## config.mk

```make
export PLATFORM = ihp-sg13g2
export DESIGN_NAME = pc_seq_unit
export DESIGN_NICKNAME = d
export VERILOG_FILES = /design/src/rtl/pc_pkg.sv /design/src/rtl/pc_seq_unit_ras.sv /design/src/rtl/pc_seq_unit.sv
export SDC_FILE = /design/constraint.sdc
export NUM_CORES = 1
export LEC_CHECK = 0
export ABC_AREA = 1
export ABC_CLOCK_PERIOD_IN_PS = 10600
export BUFFER_PORTS_ARGS = -buffer_cell sg13g2_buf_2
export CAP_MARGIN = 20
export CORE_MARGIN = 20
export CORE_UTILIZATION = 50
export CTS_CLUSTER_SIZE = 7
export DETAILED_ROUTE_END_ITERATION = 10
export PLACE_DENSITY = 0.79
export SYNTH_ARGS = -nofsm -noshare
export SYNTH_HDL_FRONTEND = slang
export SYNTH_HIERARCHICAL = 1
export SYNTH_SLANG_ARGS = --single-unit
export TNS_END_PERCENT = 30
```

## constraint.sdc

```tcl
create_clock -name clk -period 10.6 [get_ports clk]
set_input_delay 1.06 -clock clk [delete_from_list [all_inputs] [get_ports clk]]
set_output_delay 1.06 -clock clk [all_outputs]
set_load 0.1 [all_outputs]
```

## src/rtl/pc_pkg.sv

```systemverilog
// Shared definitions for the program-counter sequencing unit:
// operation encodings, operation width and the default PC width.
package pc_pkg;

    // Width of the op field supplied by the control decoder
    localparam int PC_OP_W = 3;

    // Default program-counter width
    localparam int PC_W_DEFAULT = 32;

    // Next-pc operation encodings; codes 5..7 fall back to NEXT
    localparam logic [PC_OP_W-1:0] PC_OP_NEXT   = 3'd0;
    localparam logic [PC_OP_W-1:0] PC_OP_BRANCH = 3'd1;
    localparam logic [PC_OP_W-1:0] PC_OP_JUMP   = 3'd2;
    localparam logic [PC_OP_W-1:0] PC_OP_CALL   = 3'd3;
    localparam logic [PC_OP_W-1:0] PC_OP_RET    = 3'd4;

endpackage

```

## src/rtl/pc_seq_unit_ras.sv

```systemverilog
// Return-address stack for pc_seq_unit: a small LIFO of PC values.
// A push while full and a pop while empty are silently ignored; the
// parent is responsible for flagging those events. State changes on the
// falling clock edge to match the rest of the sequencing unit.
module pc_ras
    import pc_pkg::*;
#(
    parameter int PC_W      = PC_W_DEFAULT,
    parameter int RAS_DEPTH = 8
) (
    input  logic            clk,
    input  logic            rst,
    input  logic            push,
    input  logic            pop,
    input  logic [PC_W-1:0] din,
    output logic [PC_W-1:0] dout,
    output logic            empty,
    output logic            full
);

    localparam int IDX_W = $clog2(RAS_DEPTH);
    localparam int SP_W  = IDX_W + 1;

    logic [PC_W-1:0]  entries_q [RAS_DEPTH];
    logic [PC_W-1:0]  entries_d [RAS_DEPTH];
    logic [SP_W-1:0]  sp_q;
    logic [SP_W-1:0]  sp_d;
    logic [IDX_W-1:0] wr_idx;
    logic [IDX_W-1:0] top_idx;
    logic             do_push;
    logic             do_pop;

    // The stack pointer counts valid entries; the top lives at sp-1.
    // When empty, top_idx wraps inside the array, so dout is a harmless
    // stale value that the parent never selects.
    assign wr_idx  = sp_q[IDX_W-1:0];
    assign top_idx = wr_idx - IDX_W'(1);
    assign dout    = entries_q[top_idx];
    assign empty   = (sp_q == '0);
    assign full    = (sp_q == SP_W'(RAS_DEPTH));
    assign do_push = push && !full;
    assign do_pop  = pop && !empty;

    // Next stack state; push wins if both requests ever arrive together
    always_comb begin
        entries_d = entries_q;
        sp_d      = sp_q;
        if (do_push) begin
            entries_d[wr_idx] = din;
            sp_d              = sp_q + SP_W'(1);
        end else if (do_pop) begin
            sp_d = sp_q - SP_W'(1);
        end
    end

    // Stack storage and pointer, updated on the falling edge
    always_ff @(negedge clk or posedge rst) begin
        if (rst) begin
            sp_q <= '0;
            for (int i = 0; i < RAS_DEPTH; i++) begin
                entries_q[i] <= '0;
            end
        end else begin
            sp_q      <= sp_d;
            entries_q <= entries_d;
        end
    end

endmodule

```

## src/rtl/pc_seq_unit.sv

```systemverilog
// Program counter and next-pc selection for the soft processor.
// Supports sequential fetch, conditional relative branch, absolute jump
// and call/return through an internal return-address stack, with sticky
// overflow/underflow flags. All state changes on the falling clock edge.
// Optional feature macro PC_TRAP_EN: a CALL while the stack is full or a
// RET while it is empty redirects pc to TRAP_PC instead of the normal
// destination.
module pc_seq_unit
    import pc_pkg::*;
#(
    parameter int              PC_W      = PC_W_DEFAULT,
    parameter int              RAS_DEPTH = 8,
    parameter logic [PC_W-1:0] RESET_PC  = '0,
    parameter logic [PC_W-1:0] TRAP_PC   = '0
) (
    input  logic               clk,
    input  logic               rst,
    input  logic               stall,
    input  logic [PC_OP_W-1:0] op,
    input  logic               cond,
    input  logic [PC_W-1:0]    offset,
    input  logic [PC_W-1:0]    target,
    output logic [PC_W-1:0]    pc,
    output logic               ras_empty,
    output logic               ras_full,
    output logic               ras_ovf,
    output logic               ras_unf
);

`ifdef PC_TRAP_EN
    localparam bit TRAP_EN = 1'b1;
`else
    localparam bit TRAP_EN = 1'b0;
`endif

    logic [PC_W-1:0] pc_q;
    logic [PC_W-1:0] pc_d;
    logic            ovf_q;
    logic            ovf_d;
    logic            unf_q;
    logic            unf_d;
    logic [PC_W-1:0] seq_pc;
    logic [PC_W-1:0] ras_top;
    logic            ras_push;
    logic            ras_pop;
    logic            is_call;
    logic            is_ret;
    logic            call_ovf;
    logic            ret_unf;

    assign seq_pc   = pc_q + PC_W'(1);
    assign is_call  = !stall && (op == PC_OP_CALL);
    assign is_ret   = !stall && (op == PC_OP_RET);
    assign call_ovf = is_call && ras_full;
    assign ret_unf  = is_ret && ras_empty;
    assign ras_push = is_call && !ras_full;
    assign ras_pop  = is_ret && !ras_empty;

    pc_ras #(
        .PC_W      (PC_W),
        .RAS_DEPTH (RAS_DEPTH)
    ) u_ras (
        .clk   (clk),
        .rst   (rst),
        .push  (ras_push),
        .pop   (ras_pop),
        .din   (seq_pc),
        .dout  (ras_top),
        .empty (ras_empty),
        .full  (ras_full)
    );

    // Next-pc mux and sticky flag update; a stall freezes everything
    always_comb begin
        pc_d  = pc_q;
        ovf_d = ovf_q | call_ovf;
        unf_d = unf_q | ret_unf;
        if (!stall) begin
            case (op)
                PC_OP_BRANCH: pc_d = cond ? (seq_pc + offset) : seq_pc;
                PC_OP_JUMP:   pc_d = target;
                PC_OP_CALL:   pc_d = (call_ovf && TRAP_EN) ? TRAP_PC : target;
                PC_OP_RET: begin
                    if (ret_unf) begin
                        pc_d = TRAP_EN ? TRAP_PC : seq_pc;
                    end else begin
                        pc_d = ras_top;
                    end
                end
                default:      pc_d = seq_pc;
            endcase
        end
    end

    // Program counter and sticky flags, updated on the falling edge
    always_ff @(negedge clk or posedge rst) begin
        if (rst) begin
            pc_q  <= RESET_PC;
            ovf_q <= 1'b0;
            unf_q <= 1'b0;
        end else begin
            pc_q  <= pc_d;
            ovf_q <= ovf_d;
            unf_q <= unf_d;
        end
    end

    assign pc      = pc_q;
    assign ras_ovf = ovf_q;
    assign ras_unf = unf_q;

endmodule

```

# After elaboration in Yosys (flattened, before gate mapping)
# Cells that the tools add are included.
[word_totals]
reg_bits = 294
out_inout_bits = 36
wordCells = 55
[classes]
n_addsub = 5
order_cmp = 3
n_eq_ne = 5
mux = 11
n_bitwise = 4
reduce_logical = 15
[op_table]
columns = ["operator", "count"]
rows = [
  ["256-bit bitwise mux", 1],
  ["32-bit 2-to-1 mux", 5],
  ["32-bit binary-select mux with 3-bit select", 1],
  ["32-bit demux with 3-bit select", 1],
  ["32-bit case mux with 3 select lines", 1],
  ["32-bit by 1-bit adder with 32-bit output, second input constant", 1],
  ["32-bit adder", 1],
  ["1-bit logical AND", 9],
  ["4-bit >= comparator, second input constant", 2],
  ["4-bit 2-to-1 mux", 2],
  ["3-bit inverter with 4-bit output", 2],
  ["3-bit by 2-bit equality test with 1-bit output, second input constant", 2],
  ["4-bit by 1-bit adder with 4-bit output, second input constant", 1],
  ["4-bit equality test, second input constant", 1],
  ["4-bit logical NOT", 1],
  ["4-bit by 1-bit < comparator with 1-bit output, second input constant", 1],
  ["4-bit by 1-bit subtractor with 4-bit output, second input constant", 1],
  ["3-bit by 1-bit equality test with 1-bit output, second input constant", 1],
  ["3-bit equality test, second input constant", 1],
  ["1-bit logical NOT", 3],
  ["3-bit by 1-bit subtractor with 3-bit output, second input constant", 1],
  ["1-bit OR", 2],
  ["2-bit nonzero test", 1],
  ["2-bit OR reduction", 1],
]

# Longest topological paths before layout
# Gate-level depths: netlist of run 1.
[depth]
depth_word = 7
ltp_mapped = 38
depth_no_buf = 37

# By module
# Netlist of run 1, hierarchy kept.
[by_module_without_submodules]
columns = ["mod", "n_inst", "cells_per_inst", "area_per_inst_um2", "seq_area_each_um2"]
rows = [
  ["pc_ras", 1, 1175, 21748.5, 12737.1],
  ["pc_seq_unit", 1, 671, 7071.0, 1665.6],
]

==> results of run 1 <==
[sequential cells by signal (all words and copies together) (netlist names)]
register         count
ras_ovf              1
u_ras/sp_q           4
pc                  32
u_ras/entries_q    256
ras_unf              1
[worst register-to-register path: cells and delay by family (launching register included)]
kind / cells / stage delay (ns)
AND/OR/NAND/NOR: 24 / 3.52
XOR/XNOR: 1 / 0.29
flip-flops: 1 / 0.26
AO/OA/AOI/OAI: 1 / 0.07
buffers and inverters: 1 / 0.06
[area by class of cell]
cell class                      instances  area, um2  share of cell area, %
Timing Repair Buffer                  293       2320                   6.90
Clock inverter                        294       1600                   4.76
Sequential cell                       294      14400                   42.9
Multi-Input combinational cell       1270      12000                   35.6
Inverter                              168        925                   2.75
Clock buffer                           57       2390                   7.11
[cell usage in the layout (no fill, tap or decap), drive strengths merged, types with 2 or more instances in the layout]
master  instances
xnor2          23
and2            6
nor4            2
nor2          183
nand2         308
dfrbpq        294
and3           32
nand2b         23
nand4           5
nand3b         11
a21o           49
a22oi         106
o21ai         206
nor3            8
nand3          46
a221oi         49
a21oi         166
buf           350
inv           462
nor2b          45
[cells in the mapped netlist (8+ instances only)]
| master | instances |
|---|---|
| nand3b_1 | 11 |
| buf_16 | 9 |
| dfrbpq_1 | 294 |
| a21oi_1 | 165 |
| nand3_1 | 46 |
| buf_1 | 34 |
| nand2_1 | 218 |
| nor2b_1 | 45 |
| buf_8 | 14 |
| nand2b_1 | 22 |
| a221oi_1 | 49 |
| nor2_1 | 176 |
| a21o_1 | 49 |
| o21ai_1 | 206 |
| buf_4 | 8 |
| and3_1 | 32 |
| xnor2_1 | 23 |
| a22oi_1 | 106 |
| buf_2 | 47 |
| inv_1 | 165 |
| nand2_2 | 90 |
[path summary, 6_finish.rpt]
| kind | start | endpoint | slack [ns] | depth (start not counted) |
|---|---|---|---|---|
| max | offset[0] | pc[28] | 1.77 | 33 |
| min | u_ras/entries_q[152] | u_ras/entries_q[152] | 0.29 | 2 |
| max reg2reg | pc[0] | pc[31] | 6.27 | 27 |
| min reg2reg | u_ras/entries_q[152] | u_ras/entries_q[152] | 0.29 | 2 |
| max in group asynchronous | rst | u_ras/entries_q[156] | 2.98 | 7 |
| min in group asynchronous | rst | u_ras/entries_q[86] | 6.29 | 2 |
[per-layer routing]
metal	vias to the layer above	track usage, %	routed length, um
Metal5	-	0	30
Metal4	4	0.648	4990
Metal3	748	17.1	29900
Metal2	7191	26.5	31500
Metal1	7560	-	-
[metrics by stage]
stage	area, um2	utilization, %	setup slack, ns
after detailed placement	29600	52.8	1.56
after global placement	29600	52.8	1.68
after CTS	33600	59.8	1.90
after floorplan	28800	-	1.81
after global routing	33600	59.8	1.49
final	33600	59.8	1.77
[power by group through the flow]
stage,combinational (mW),clock [mW],sequential (mW)
floorplan,0.756,0.119,2.33
global placement,1.16,0.119,2.24
detailed placement,1.19,0.119,2.25
CTS,1.21,1.31,2.25
global route,1.34,1.41,2.28
finish,1.23,1.33,2.25
[logic make-up (layout without fill, tap and decap cells)]
group	count (synthesis)	count (layout)	share of synthesized area, %
buffers and inverters	282	812	8.54
flip-flops	294	294	50.0
AO/OA/AOI/OAI	576	576	20.3
XOR/XNOR	24	24	1.21
AND/OR/NAND/NOR	670	670	19.9
==> impl_metrics.yaml, run 1 <==
run_status:
  status: "complete, no violations"
worst_setup_path:
  cp_common_cell: "nand2_1"
  worstPathRequired_ns: 5.52
  arrival_ns: 3.75
  critPathKind: "input pin to flop"
  end_kind: "flop"
  path_buf_inv: 2
  slowest_stage: "a21oi_1"
  cp_slowest_stage_delay_ns: 0.15
  start_kind: "input pin"
  cpLargestDelayFamily: "simple AND/OR/NAND/NOR gates"
  cp_max_fo: 3
clock_tree:
  cts_tree: "done"
  clkSinkCount: 294
  worstSkewPairLatency_ns: 0.36
  cts.repair.resized: 0
  htree_levels: 3
  postCtsHoldBufs: 0
  clk_path_buf_depth: 3
  clk_pin_slew_worst_paths_ns: 0.02
  cts_buffers: 51
  cts_root_buffer: "buf_8"
  postCtsSetupRepairBufs: 0
sta:
  setup_tns_ns: 0
  relSlewSlack_pct: 81.7
  setup_viol: 0
  fanout_violations: 0
  finClkSkew_ns: 0.0195
  whs_ns: 0.288
  rsz0062_at_grt: "no"
  maxSlewViolCount: 0
  finalHoldViolCount: 0
  tightest_slew_ns: 0.458
layout:
  final_nets: 2443
  flow.area_growth_from_synthesis_pct: 16.6
  layout-drive-gt1-share_pct: 11.4
  stdcell_count: 2376
  n_antenna_cell: 0
  nFillCells: 2816
die:
  rows: 62
  pin_count: 107
  n_tap_cell: 0
  die_width_um: 280
  coreArea_um2: 56100
  start_util_pct: 51.3
  die_area_um2: 78500
  dieHeight_um: 280
synthesis:
  synth_ff_type: "dfrbpq_1"
  ys_seq_elements: 294
  seq_area_frac_synth_pct: 50.0
  ys_warn_count: 4
  syn_nets: 1917
  synth.avg_cell_area_um2: 15.6
  synthTopCellsByArea: "dfrbpq_1, o21ai_1, nand2_1"
  synthCells: 1846
  syn_area_um2: 28800
  synth_top_area_share_pct: 50.0
  synth_area_leader_cell: "dfrbpq_1"
  synth.distinct_cells: 32
grt:
  globalRoute.totalOverflow: 0
  grt_use_total_pct: 10.8
  grt_max_degree: 9
  antenna_found_initial: 0
  grt_pass1_wl_um: 102000
  grt_pass1_vias: 14800
pwr:
  peakVddDrop_mv: 3.10
  p_leak_nw: 1630
  power.density_nw_per_um2: 143
  power_frac_seq_pct: 46.8
  pwr-share-clk_pct: 27.6
  power_frac_comb_pct: 25.6
  p_sw_mw: 1.52
  intPower_mw: 3.29
  p_sw_share_pct: 31.5
  finalPower_mw: 4.81
min_path:
  hold_path.class: "flop to flop"
routing:
  drc: 0
  post_drt_wl_per_cell_um: 28.0
  first_pass_iters: 5
  via_count: 15500
  via_per_inst: 6.52
  ant_nets: 0
  drtIter0Drc: 1091
  drt_wl_total_um: 66500
placement:
  portBuffers: 106
  gp_congestion: 0.486
  dp_hpwl_um: 47900
  dpl.cell_count: 2027
flow_run:
  max-cap-violations: 0
Power figures use the tool's default switching activity.
==> inputs of run 2 (changes only) <==
--- a/config.mk
+++ b/config.mk
@@ -5,15 +5,15 @@
 export SDC_FILE = /design/constraint.sdc
 export NUM_CORES = 1
 export LEC_CHECK = 0
-export ABC_AREA = 1
-export ABC_CLOCK_PERIOD_IN_PS = 10600
+export ABC_AREA = 0
+export ABC_CLOCK_PERIOD_IN_PS = 8950
 export BUFFER_PORTS_ARGS = -buffer_cell sg13g2_buf_2
 export CAP_MARGIN = 20
 export CORE_MARGIN = 20
 export CORE_UTILIZATION = 50
 export CTS_CLUSTER_SIZE = 7
 export DETAILED_ROUTE_END_ITERATION = 10
-export PLACE_DENSITY = 0.79
+export PLACE_DENSITY = 0.78
 export SYNTH_ARGS = -nofsm -noshare
 export SYNTH_HDL_FRONTEND = slang
 export SYNTH_HIERARCHICAL = 1
==> constraint.sdc (replaced) <==
create_clock -name clk -period 8.95 [get_ports clk]
set_input_delay 0.895 -clock clk [delete_from_list [all_inputs] [get_ports clk]]
set_output_delay 0.895 -clock clk [all_outputs]
set_load 0.1 [all_outputs]
==> run 2 against run 1 <==
Combinational power rose by 28%. Critical path depth down 18. Clock skew up 0.017 ns. Die area increased by 12%. Synthesized area grew 13%. Global-route usage grew 0.073 points. Via count rose by 4.8%. Routed wire length is 13% higher. Critical path type unchanged. Critical endpoint is now pc[24].
==> impl_metrics.yaml, run 2 <==
min_path:
  hold_path.class: "flop to flop"
synthesis:
  synth_ff_type: "dfrbpq_1"
  ys_seq_elements: 294
  synth.avg_cell_area_um2: 18.3
  synthMuxAreaShare_pct: 19.7
  yosysMostFrequentCell: "mux2_1"
  syn_nets: 1856
  ys_warn_count: 4
  synth_compound_area_share_pct: 14.0
  seq_area_frac_synth_pct: 44.0
  synthTopCellsByArea: "dfrbpq_1, mux2_1, a221oi_1"
  synth-xor-area-share_pct: 3.73
  synthSimpleGateAreaFrac_pct: 10.7
  synth_comb_area_leader: "multiplexers"
  synth_area_leader_cell: "dfrbpq_1"
  synthCells: 1785
  synthTopCellsByCount: "mux2_1, dfrbpq_1, o21ai_1"
  syn_area_um2: 32700
  synth.distinct_cells: 39
  synth_top_area_share_pct: 44.0
pwr:
  peakVddDrop_mv: 2.31
  p_sw_share_pct: 30.3
  power_frac_comb_pct: 27.2
  pwr-share-clk_pct: 27.6
  p_sw_mw: 1.76
  power.density_nw_per_um2: 157
  power_frac_seq_pct: 45.2
  intPower_mw: 4.05
  p_leak_nw: 1930
clock_tree:
  cts_buffers: 51
  clk_path_buf_depth: 3
  cts.repair.resized: 0
  htree_levels: 3
  postCtsSetupRepairBufs: 0
  postCtsHoldBufs: 0
  worstSkewPairLatency_ns: 0.38
  clkSinkCount: 294
  clk_pin_slew_worst_paths_ns: 0.02
  cts_tree: "done"
  cts_root_buffer: "buf_8"
grt:
  grt_pass1_vias: 15800
  grt_pass1_wl_um: 114000
  grt_max_degree: 9
  globalRoute.totalOverflow: 0
  grt_use_total_pct: 10.9
  antenna_found_initial: 0
sta:
  maxSlewViolCount: 0
  rsz0062_at_grt: "no"
  relSlewSlack_pct: 73.3
  finClkSkew_ns: 0.0369
  tightest_slew_ns: 0.670
  fanout_violations: 0
  setup_tns_ns: 0
  setup_viol: 0
  finalHoldViolCount: 0
  finalWorstSetupSlack_ns: 1.06
  whs_ns: 0.289
worst_setup_path:
  critPathKind: "input pin to flop"
  end_kind: "flop"
  arrival_ns: 3.62
  cp_max_fo: 7
  start_kind: "input pin"
  worstPathRequired_ns: 4.68
die:
  start_util_pct: 51.3
  dieHeight_um: 296
  rows: 66
  die_area_um2: 87500
  coreArea_um2: 63700
  pin_count: 107
  die_width_um: 296
  n_tap_cell: 0
routing:
  drt_wl_total_um: 75200
  ant_nets: 0
  drc: 0
  drtIter0Drc: 1535
  via_count: 16200
  post_drt_wl_per_cell_um: 33.0
  first_pass_iters: 5
  via_per_inst: 7.14
placement:
  gp_congestion: 0.538
  dpl_cell_area_um2: 33200
  portBuffers: 106
  dp_hpwl_um: 53600
  dp_slack_ns: 0.776
layout:
  largest-register: "u_ras/entries_q"
  final_common_cell: "inv_1"
  final_core_util_pct: 58.3
  layout_common_cells: "inv_1, mux2_1, dfrbpq_1"
  layout-drive-gt1-share_pct: 8.40
  final_design_area_no_fill_um2: 37200
  final_nets: 2342
  largest_reg_flops: 256
  n_antenna_cell: 0
  flow.area_growth_from_synthesis_pct: 13.6
run_status:
  status: "complete, no violations"
flow_run:
  max-cap-violations: 0
run 2: cell families after synthesis:
kind of cell / Yosys count
AND/OR/NAND/NOR: 382
multiplexers: 340
flip-flops: 294
buffers and inverters: 267
XOR/XNOR: 84
AO/OA/AOI/OAI: 418
run 2: power groups by stage:
stage	sequential, mW	clock [mW]	combinational, mW
floorplan	2.70	0.141	1.11
global placement	2.61	0.141	1.49
detailed placement	2.63	0.141	1.53
CTS	2.62	1.59	1.56
global route	2.65	1.70	1.69
finish	2.63	1.61	1.58
run 2: metrics by stage:
| stage | power [mW] | std cells |
|---|---|---|
| 2_1_floorplan | 3.95 | 1785 |
| 3_3_place_gp | 4.24 | 1926 |
| 4_1_cts | 5.76 | 2275 |
| 3_5_place_dp | 4.30 | 1926 |
| 5_1_grt | 6.04 | 2275 |
| 6_report | 5.82 | 2275 |
run 2: final cells by class:
cell class	count	area [um2]
clock inverters	294	1600
inverters	75	417
multi-input cells	1224	15700
clock buffers	57	2390
repair buffers	331	2590
fillers	3085	26600
flip-flops and latches	294	14400
run 2: worst max-delay path: stages:
cell,delay (ns)
buf_2,0.09
o21ai_1,0.10
and2_1,0.10
a221oi_1,0.42
nor3_1,0.11
or4_1,0.25
a221oi_1,0.35
o21ai_1,0.29
nand3_1,0.21
a21oi_2,0.10
a221oi_1,0.16
nand3b_1,0.13
mux2_1,0.15
xor2_1,0.10
a221oi_1,0.15
run 2: final timing paths:
check,slack (ns),endpoint,depth (start not counted),start
worst max-delay path,1.06,pc[24],15,offset[1]
worst min-delay path,0.29,ras_unf,1,ras_unf
worst max register to register,5.03,pc[30],16,pc[3]
worst min register to register,0.29,ras_unf,1,ras_unf
max in group asynchronous,2.50,u_ras/entries_q[150],7,rst
min in group asynchronous,5.41,ras_ovf,2,rst
run 2: routing by layer:
metal,part of all wire (%),routed length [um],global-route usage (%),up-vias
Metal1,-,-,-,7655
Metal5,0.024,18,0,-
Metal3,43,32100,16.2,855
Metal4,7.6,5690,0.628,4
Metal2,50,37400,28.0,7730
